## src/rtl/mips_pkg.sv

```systemverilog
// mips_pkg: shared definitions for the MIPS pipeline front end.
//   RESET_PC_DEFAULT - byte PC after reset (IM word index 0x0C00)
//   NOP_INSTR        - all-zero instruction (sll $0,$0,0)
//   INSTR_W / PC_W   - instruction and program-counter widths
//   fetch_entry_t    - payload carried through the fetch queue; gains an
//                      address-error bit when IF_EXC_EN is defined
//   pc_next()        - sequential PC increment, wraps modulo 2^32
package mips_pkg;

    localparam int INSTR_W = 32;
    localparam int PC_W    = 32;

    localparam logic [PC_W-1:0]    RESET_PC_DEFAULT = 32'h0000_3000;
    localparam logic [INSTR_W-1:0] NOP_INSTR        = 32'h0000_0000;

    typedef struct packed {
        logic [PC_W-1:0]    pc;
        logic [INSTR_W-1:0] instr;
`ifdef IF_EXC_EN
        logic               exc;
`endif
    } fetch_entry_t;

    function automatic logic [PC_W-1:0] pc_next(input logic [PC_W-1:0] pc);
        return pc + 32'd4;
    endfunction

endpackage

```

## src/rtl/if_fetch_stage_if.sv

```systemverilog
// if_fetch_stage_if: bundle of the fetch stage's instruction-memory,
// redirect and decode-side signals.
//   master - the fetch stage (drives im_req/im_addr and the if_* outputs)
//   slave  - the environment (IM, branch unit, decode)
// With IF_EXC_EN defined the bundle also carries if_exc.
interface if_fetch_stage_if #(
    parameter int IM_AW = 15
) ();
    import mips_pkg::*;

    logic               im_req;
    logic [IM_AW-1:0]   im_addr;
    logic [INSTR_W-1:0] im_rdata;
    logic               redirect_valid;
    logic [PC_W-1:0]    redirect_pc;
    logic               id_ready;
    logic               if_valid;
    logic [INSTR_W-1:0] if_instr;
    logic [PC_W-1:0]    if_pc;
    logic [PC_W-1:0]    if_pc4;

`ifdef IF_EXC_EN
    logic               if_exc;

    modport master (
        output im_req, im_addr, if_valid, if_instr, if_pc, if_pc4, if_exc,
        input  im_rdata, redirect_valid, redirect_pc, id_ready
    );
    modport slave (
        input  im_req, im_addr, if_valid, if_instr, if_pc, if_pc4, if_exc,
        output im_rdata, redirect_valid, redirect_pc, id_ready
    );
`else
    modport master (
        output im_req, im_addr, if_valid, if_instr, if_pc, if_pc4,
        input  im_rdata, redirect_valid, redirect_pc, id_ready
    );
    modport slave (
        input  im_req, im_addr, if_valid, if_instr, if_pc, if_pc4,
        output im_rdata, redirect_valid, redirect_pc, id_ready
    );
`endif

endinterface

```

## src/rtl/if_fifo2.sv

```systemverilog
// if_fifo2: two-entry FIFO for fetched instructions.
//   clk, rst  - clock, asynchronous active-high reset (clears count only)
//   flush     - drop all entries; a simultaneous push lands in the empty queue
//   push      - write push_data
//   pop       - retire the head (caller guarantees non-empty)
//   head      - oldest entry, read straight from storage registers
//   empty     - no entries
//   count     - number of entries (0..2)
// Slot 0 always holds the head, so the head is a plain register with no
// read-pointer mux in front of it.
module if_fifo2
    import mips_pkg::*;
(
    input  logic         clk,
    input  logic         rst,
    input  logic         flush,
    input  logic         push,
    input  fetch_entry_t push_data,
    input  logic         pop,
    output fetch_entry_t head,
    output logic         empty,
    output logic [1:0]   count
);

    fetch_entry_t slot0_p1;
    fetch_entry_t slot1_p1;
    logic [1:0]   count_nxt;

    always_comb begin
        count_nxt = count;
        if (flush) begin
            count_nxt = {1'b0, push};
        end else begin
            case ({push, pop})
                2'b10:   count_nxt = count + 2'd1;
                2'b01:   count_nxt = count - 2'd1;
                default: count_nxt = count;
            endcase
        end
    end

    always_ff @(posedge clk or posedge rst) begin
        if (rst) begin
            count <= 2'd0;
        end else begin
            count <= count_nxt;
        end
    end

    // ---- storage stage: shift toward slot 0 on pop ----
    always_ff @(posedge clk) begin
        if (flush) begin
            if (push) slot0_p1 <= push_data;
        end else if (pop) begin
            if (count == 2'd2) begin
                slot0_p1 <= slot1_p1;
                if (push) slot1_p1 <= push_data;
            end else if (push) begin
                slot0_p1 <= push_data;
            end
        end else if (push) begin
            if (count == 2'd0) slot0_p1 <= push_data;
            else               slot1_p1 <= push_data;
        end
    end

    assign head  = slot0_p1;
    assign empty = (count == 2'd0);

endmodule

```

## src/rtl/if_fetch_stage.sv

```systemverilog
// if_fetch_stage: instruction-fetch front end of the 5-stage MIPS pipeline.
//   clk  - pipeline clock, rising edge
//   rst  - asynchronous active-high reset
//   bus  - if_fetch_stage_if.master:
//          im_req/im_addr/im_rdata        synchronous IM, 1-cycle latency
//          redirect_valid/redirect_pc     branch/jump redirect, flushes work
//          id_ready                       decode accepts the head this cycle
//          if_valid/if_instr/if_pc/if_pc4 head of the fetch queue
// Parameters: RESET_PC (byte PC after reset), IM_AW (IM word-address width).
// Optional macro IF_EXC_EN: a misaligned redirect target enqueues a single
// NOP with if_exc = 1 and halts fetch until the next redirect or reset.
// Without it, redirect_pc[1:0] is cleared.
module if_fetch_stage
    import mips_pkg::*;
#(
    parameter logic [PC_W-1:0] RESET_PC = RESET_PC_DEFAULT,
    parameter int              IM_AW    = 15
) (
    input logic              clk,
    input logic              rst,
    if_fetch_stage_if.master bus
);

    logic [PC_W-1:0] pc_p0;
    logic [PC_W-1:0] pc_p1;
    logic [PC_W-1:0] redir_pc;
    logic            vld_p1;
    logic            redir;
    logic            pop;
    logic            issue;
    logic            fetch_push;
    logic            fifo_push;
    logic            fifo_empty;
    logic [1:0]      fifo_count;
    logic [1:0]      occ;
    fetch_entry_t    fifo_in;
    fetch_entry_t    head;

    assign redir = bus.redirect_valid;
    // A redirect flushes the head, so decode never consumed it.
    assign pop   = !fifo_empty && bus.id_ready && !redir;
    // Queue entries plus the one response that may be in flight.
    assign occ   = fifo_count + {1'b0, vld_p1};
    // A response arriving in a redirect cycle is wrong-path: drop it.
    assign fetch_push = vld_p1 && !redir;

`ifdef IF_EXC_EN
    logic halt;
    logic redir_misaligned;

    assign redir_misaligned = redir && (bus.redirect_pc[1:0] != 2'b00);
    assign redir_pc  = bus.redirect_pc;
    // rst is kept out of issue so the flops below never see it on their D path.
    assign issue     = !redir && !halt && ((occ - {1'b0, pop}) < 2'd2);
    assign fifo_push = fetch_push || redir_misaligned;

    always_comb begin
        fifo_in.pc    = pc_p1;
        fifo_in.instr = bus.im_rdata;
        fifo_in.exc   = 1'b0;
        if (redir_misaligned) begin
            fifo_in.pc    = bus.redirect_pc;
            fifo_in.instr = NOP_INSTR;
            fifo_in.exc   = 1'b1;
        end
    end

    always_ff @(posedge clk or posedge rst) begin
        if (rst) begin
            halt <= 1'b0;
        end else if (redir) begin
            halt <= redir_misaligned;
        end
    end

    assign bus.if_exc = !fifo_empty && head.exc;
`else
    assign redir_pc  = bus.redirect_pc & ~32'h0000_0003;
    assign issue     = !redir && ((occ - {1'b0, pop}) < 2'd2);
    assign fifo_push = fetch_push;

    always_comb begin
        fifo_in.pc    = pc_p1;
        fifo_in.instr = bus.im_rdata;
    end
`endif

    // ---- p0: PC / issue stage ----
    always_ff @(posedge clk or posedge rst) begin
        if (rst) begin
            pc_p0  <= RESET_PC;
            vld_p1 <= 1'b0;
        end else begin
            vld_p1 <= issue;
            if (redir) begin
                pc_p0 <= redir_pc;
            end else if (issue) begin
                pc_p0 <= pc_next(pc_p0);
            end
        end
    end

    // ---- p1: IM access in flight, tag travels with it ----
    always_ff @(posedge clk) begin
        if (issue) pc_p1 <= pc_p0;
    end

    if_fifo2 u_fifo (
        .clk       (clk),
        .rst       (rst),
        .flush     (redir),
        .push      (fifo_push),
        .push_data (fifo_in),
        .pop       (pop),
        .head      (head),
        .empty     (fifo_empty),
        .count     (fifo_count)
    );

    assign bus.im_req   = issue && !rst;
    assign bus.im_addr  = rst ? '0 : pc_p0[IM_AW+1:2];
    assign bus.if_valid = !fifo_empty;
    // Payload outputs read zero whenever the queue is empty (including reset).
    assign bus.if_instr = fifo_empty ? NOP_INSTR : head.instr;
    assign bus.if_pc    = fifo_empty ? '0 : head.pc;
    assign bus.if_pc4   = fifo_empty ? '0 : pc_next(head.pc);

endmodule
```

## src/flat_wrapper.sv

```systemverilog
// flat-port wrapper written by rule: the top's interface ports become plain ports
module if_fetch_stage_flat import mips_pkg::*;
#(
    parameter logic [PC_W-1:0] RESET_PC = RESET_PC_DEFAULT,
    parameter int              IM_AW    = 15
)
  (clk, rst, bus_im_req, bus_im_addr, bus_if_valid, bus_if_instr, bus_if_pc, bus_if_pc4, bus_im_rdata, bus_redirect_valid, bus_redirect_pc, bus_id_ready);
  if_fetch_stage_if #(.IM_AW(IM_AW)) bus_i ();
  input logic clk;
  input logic rst;
  output wire logic [$bits(bus_i.im_req)-1:0] bus_im_req;
  output wire logic [$bits(bus_i.im_addr)-1:0] bus_im_addr;
  output wire logic [$bits(bus_i.if_valid)-1:0] bus_if_valid;
  output wire logic [$bits(bus_i.if_instr)-1:0] bus_if_instr;
  output wire logic [$bits(bus_i.if_pc)-1:0] bus_if_pc;
  output wire logic [$bits(bus_i.if_pc4)-1:0] bus_if_pc4;
  input wire logic [$bits(bus_i.im_rdata)-1:0] bus_im_rdata;
  input wire logic [$bits(bus_i.redirect_valid)-1:0] bus_redirect_valid;
  input wire logic [$bits(bus_i.redirect_pc)-1:0] bus_redirect_pc;
  input wire logic [$bits(bus_i.id_ready)-1:0] bus_id_ready;
  assign bus_im_req = bus_i.im_req;
  assign bus_im_addr = bus_i.im_addr;
  assign bus_if_valid = bus_i.if_valid;
  assign bus_if_instr = bus_i.if_instr;
  assign bus_if_pc = bus_i.if_pc;
  assign bus_if_pc4 = bus_i.if_pc4;
  assign bus_i.im_rdata = bus_im_rdata;
  assign bus_i.redirect_valid = bus_redirect_valid;
  assign bus_i.redirect_pc = bus_redirect_pc;
  assign bus_i.id_ready = bus_id_ready;
  if_fetch_stage #(.RESET_PC(RESET_PC), .IM_AW(IM_AW)) u_core (.clk(clk), .rst(rst), .bus(bus_i));
endmodule
```

## config.mk

```make
export PLATFORM = ihp-sg13g2
export DESIGN_NAME = if_fetch_stage_flat
export DESIGN_NICKNAME = d
export VERILOG_FILES = /design/src/rtl/mips_pkg.sv /design/src/rtl/if_fetch_stage_if.sv /design/src/rtl/if_fifo2.sv /design/src/rtl/if_fetch_stage.sv /design/src/flat_wrapper.sv
export SDC_FILE = /design/constraint.sdc
export NUM_CORES = 1
export LEC_CHECK = 0
export ABC_CLOCK_PERIOD_IN_PS = 2040
export BUFFER_PORTS_ARGS = -buffer_cell sg13g2_buf_4
export CAP_MARGIN = 30
export CORE_MARGIN = 22
export CORE_UTILIZATION = 40
export DETAILED_ROUTE_END_ITERATION = 8
export GPL_TIMING_DRIVEN = 0
export PLACE_DENSITY = 0.56
export SYNTH_ARGS = -nofsm -noshare
export SYNTH_HDL_FRONTEND = slang
export SYNTH_SLANG_ARGS = --single-unit
export TNS_END_PERCENT = 1
```

## constraint.sdc

```tcl
create_clock -name clk -period 2.04 [get_ports clk]
set_input_delay 0.102 -clock clk [delete_from_list [all_inputs] [get_ports clk]]
set_output_delay 0.102 -clock clk [all_outputs]
set_load 0.02 [all_outputs]
```

# After elaboration in Yosys (flattened, before gate mapping)
# Index checks and enable logic that the tools add are counted.
dict set report totals {
  regBits 195
  latch_bits 0
  ram_bits 0
  romBits 0
  input_bits 68
  memories 0
}
dict set report op_classes {
  n_addsub 6
  mul 0
  div_mod_pow 0
  n_lt_le_gt_ge 1
  n_eq_ne 6
  shift 0
  n_mux 19
  bitwise 1
  reduce_logical 16
}
# operator count
set op_table {}
lappend op_table {{two-way mux 64 bit} 11}
lappend op_table {{two-way mux 32 bit} 5}
lappend op_table {{adder 32 x 3 -> 32 bit (second input constant)} 2}
lappend op_table {{two-way mux 15 bit} 1}
lappend op_table {{nonzero test 3 bit} 3}
lappend op_table {{logical AND 1 bit} 5}
lappend op_table {{AND reduction 5 bit} 1}
lappend op_table {{equality test 2 bit (second input constant)} 2}
lappend op_table {{!= test 2 bit (second input constant)} 2}
lappend op_table {{one-hot mux 2 bit (2 select lines)} 1}
lappend op_table {{nonzero test 2 bit} 2}
lappend op_table {{zero test 1 bit} 3}
lappend op_table {{adder 2 x 1 -> 2 bit} 1}
lappend op_table {{adder 2 x 1 -> 2 bit (second input constant)} 1}
lappend op_table {{equality test 2 x 1 -> 1 bit (second input constant)} 1}
lappend op_table {{zero test 2 bit} 1}
lappend op_table {{less-than comparator 2 bit (second input constant)} 1}
lappend op_table {{two-way mux 2 bit} 1}
lappend op_table {{!= test 2 x 1 -> 1 bit (second input constant)} 1}
lappend op_table {{AND reduction 2 bit} 1}
lappend op_table {{subtractor 2 x 1 -> 2 bit} 1}
lappend op_table {{subtractor 2 x 1 -> 2 bit (second input constant)} 1}
lappend op_table {{NOT 1 bit} 1}

# Longest topological paths before layout
dict set report depth {
  word_depth 9
  depth_mapped 10
  mapped_depth_nobuf 6
}

# Cells and area by module
# From an unflattened synthesis, not the netlist that was laid out.
dict set report unflattened {
  cells_unflattened 1232
  area_unflattened_um2 20365.8
}
# mod n_inst cells_per_inst area_per_inst_um2
set by_module_without_submodules {}
lappend by_module_without_submodules {if_fifo2 1 669 12242.9}
lappend by_module_without_submodules {if_fetch_stage 1 563 8122.9}

# Least setup slack after synthesis
# OpenSTA, ideal clock, no wires.
dict set report synth_timing {
  path_kind {flip-flop to output port}
  startpoint {register u_core.u_fifo.slot0_p1 (netlist bit u_core.u_fifo.head[36])}
  endpoint {output port bus_if_pc4[28]}
  arrival_time_ps 1360
  setup_slack_ps 578
  stages_incl_launch_ff 8
  path_buffers 2
  cell_sequence {dfrbpq_1 > buf_4 > nand4_1 > buf_2 > nor4_2 > nand4_1 > nor3_2 > mux2_1}
}
dict set report synth_between {
  elab_chain_len 2
}
# element line_no
set synth_lines {}
lappend synth_lines {{start, declared} if_fifo2.sv:25} ;# fetch_entry_t slot0_p1;
lappend synth_lines {{start signal, assigned} if_fifo2.sv:53} ;# if (push) slot0_p1 <= push_data;
lappend synth_lines {{start signal, assigned} if_fifo2.sv:56} ;# slot0_p1 <= slot1_p1;
lappend synth_lines {{start signal, assigned} if_fifo2.sv:59} ;# slot0_p1 <= push_data;
lappend synth_lines {{adder 32 x 3 -> 32 bit} mips_pkg.sv:25} ;# return pc + 32'd4;
lappend synth_lines {{two-way mux 32 bit} if_fetch_stage.sv:126} ;# assign bus.if_pc4 = fifo_empty ? '0 : pc_next(head.pc);
lappend synth_lines {{end, declared} flat_wrapper.sv:16} ;# output wire logic [$bits(bus_i.if_pc4)-1:0] bus_if_pc4;
# Every way passes these cells.

# Worst setup path in the final report
dict set report layout_timing {
  startpoint {register u_core.u_fifo.slot0_p1 (netlist bit u_core.u_fifo.head[38])}
  endpoint {output port bus_if_pc4[20]}
}
# The elaborated chain is that of the path after synthesis.

==> summary.txt <==
Outcome
  – Outcome: finished with violations
  – Violated checks: max-fanout violations

Final layout
  – FILL cells: 2624
  – Share of final-layout standard cells stronger than drive strength 1: 15.3%
  – Fraction of the core area covered by cells at the end of the flow: 55.3%
  – Synth-to-Final Area Change: 36.6%
  – Number of inserted diodes: 0
  – Layout Nets: 1782
  – Footprint of the multi-input gates: 0.00859 mm²
  – Area occupied by registers: 0.00926 mm²

Yosys
  – Cell with the most instances after synthesis: o21ai_1
  – List of most frequent post-synthesis cells: 220 x o21ai_1, 189 x dfrbpq_1, 117 x nor2_1
  – Syn Std Cell Area: 0.0189 mm²
  – Average cell area after synthesis: 16.0 µm²
  – Predominant post-synthesis flop cell: dfrbpq_1
  – Cell type with the largest total area after synthesis: dfrbpq_1
  – Cell count after synthesis: 1184
  – Proportion of synthesized chip area in sequential cells: 48.9%
  – Count of different cell masters after synthesis: 32
  – Top cells by area in the synthesized netlist: dfrbpq_1 49%, o21ai_1 11%, mux2_1 9.4%
  – Post-synthesis sequential element count: 189
  – Number of warning messages in the yosys log: 1
  – Share of Yosys cell area claimed by the top area cell type: 48.9%

Floorplanning
  – Num tapcells: 0
  – Core Footprint: 0.0467 mm²
  – Die extent in x: 261 µm
  – Starting density of the core: 40.5%
  – Height of the die: 261 µm
  – Io pins: 181
  – Number of rows in the core area: 57
  – Full die area: 0.0684 mm²

Routing
  – Number of antenna-violating nets in the routed design: 0
  – Remaining DRCs: 0
  – Detailed-route wire length: 47700 µm
  – Via density: 5.69
  – Wire length per cell: 27.8 µm
  – Routed vias: 9763
  – Initial drt markers: 484
  – First drt pass iteration count: 4

Placement
  – Estimated wirelength of the detail-placed design: 37400 µm
  – Number of buffers added on ports: 176
  – Final weighted congestion in routability-driven placement: 0.544

Global routing
  – Metal3 layer usage reported by global route: 14.6%
  – Pin count of the biggest net entering global routing: 17
  – Wire length of the first global-routing pass: 71800 µm
  – Antenna violations before repair: 0
  – Global route hottest layer: Metal2
  – Grt Metal2 use: 22.6%
  – Aggregate global-route resource usage: 9.14%
  – GRT Residual Overflow: 0
  – GRT Metal4 Usage: 0.229%
  – Vias in the first global route: 10.0k

Critical path
  – Data arrival at the endpoint of the critical path: 1850 ps
  – Endpoint class of the critical path: output pin
  – WS Path Type: flip-flop to output pin
  – Reg-to-reg slack, setup: 200 ps
  – Startpoint types: flip-flop
  – Worst Setup SP: u_core.u_fifo.head[38]
  – Reg-to-reg startpoint: u_core.u_fifo.count[1]
  – Data required time of the critical path: 1940 ps
  – Largest driver fanout on the critical path: 8

Clock network
  – Number of buffers created by CTS: 49
  – Clock latency at the later pin of the worst-skew pair: 380 ps
  – CTS HTree Levels: 5
  – Clock tree from TritonCTS: built
  – Clock input transition at the sequential cells of the worst setup and hold paths: 30 ps
  – Maximum count of clock buffers along a single path: 3
  – Clock sink count: 189
  – Root buffer selected by CTS: buf_8

Job
  – Reported max-cap violation count: 0

Timing
  – Unrepaired setup endpoints after global routing: true
  – Clock skew: 8.87 ps
  – Max-slew headroom: 76.7%
  – Number of max-fanout violations in the final report: 1
  – Number of hold violations in the final report: 0
  – Total negative slack: 0 ps
  – Minimum clock period after layout: 1950 ps
  – Slew @ Worst Pin: 585 ps
  – Final Max Tran Viols: 0
  – Achievable Freq: 512 MHz
  – Final clock period utilization by the worst path: 95.7%
  – Count of endpoints failing setup in the final report: 0

Min path
  – Hold Crit Start: bus_redirect_valid
  – Hold/Removal Path Class: primary input to flip-flop

Power
  – Peak supply drop: 0.00641 V
  – Total power density per cell area: 475 mW/mm²
  – Leakage Power: 1480 nW
[final cells by class]
type,count,share of cell area (%)
plain buffers,112,3.50
clock buffers,49,5.82
clock inverters,3,0.0632
inverters,24,0.512
multi-input cells,853,33.2
flip-flops and latches,189,35.8
tie cells,156,4.38
repair buffers,329,16.6
[logic make-up after synthesis]
group	count (synthesis)	share of synthesized area, %
mux	98	9.40
buf+inv	141	5.61
simple gates	486	22.0
xor+xnor	34	2.61
other cells	1	0.0384
compound gates	235	11.4
flops	189	48.9
[routing by layer]
layer	up-vias	routed length (µm)
Metal2	4442	25000
Metal4	0	1420
Metal5	-	0
Metal3	221	21300
Metal1	5100	-
[power breakdown]
group | switching [mW] | internal [mW]
clock network | 1.19 | 2.33
logic | 0.989 | 1.07
registers | 0.429 | 6.26
[repair_timing]
item	in CTS	in global routing
hold buffers	62	0
endpoints found under the hold margin	94	0
setup endpoints to repair	62	98
resized for setup	16	8
pin swaps	2	3
setup buffers	4	2
[metrics by stage]
step / power (mW) / setup WS, ps / cell area (µm²) / instances / hold WS (ps)
floorplan: 7.87 / 578 / 20000 / 1339 / 176
global placement: 8.60 / 158 / 22600 / 1515 / 249
detailed placement: 8.70 / -45.5 / 23200 / 1600 / 250
CTS: 12.3 / -28.6 / 25800 / 1718 / 108
global route: 12.7 / -43.2 / 25900 / 1715 / 148
finish: 12.3 / 87.2 / 25900 / 1715 / 115
[worst max-delay path, stage by stage (launching register included)]
cell and delay (ps):
dfrbpq_1 180, buf_8 80, nand4_1 120, buf_4 120, nor4_2 180, buf_8 130, buf_2 120, nand4_1 150
nor3_1 110, a21o_1 150, buf_4 130
[cell usage in the layout (no fill, tap or decap), drive strengths merged, types with 62 or more instances in the layout]
master and instances:
buf 428, o21ai 220, dfrbpq 189, tiehi 156, nor2 117, nand2 114
mux2 98, nor3 82, and2 69, dlygate4sd3 62
[sequential cells by signal, summed over array words and instances, names as in the netlist]
signal	cells
u_core.u_fifo.head	64
u_core.u_fifo.slot1_p1	62
u_core.pc_p0	30
u_core.pc_p1	30
u_core.u_fifo.count	2
u_core.vld_p1	1
[final timing paths]
| kind | end | cells past startpoint |
|---|---|---|
| min in group asynchronous | u_core.u_fifo.count[0] | 4 |
| worst min-delay path | u_core.pc_p0[13] | 4 |
| max in group asynchronous | u_core.pc_p0[21] | 6 |
| worst min register to register | u_core.u_fifo.head[32] | 1 |
| worst max register to register | u_core.u_fifo.head[7] | 11 |
| worst max-delay path | bus_if_pc4[20] | 10 |
(Power assumes the default switching activity.)
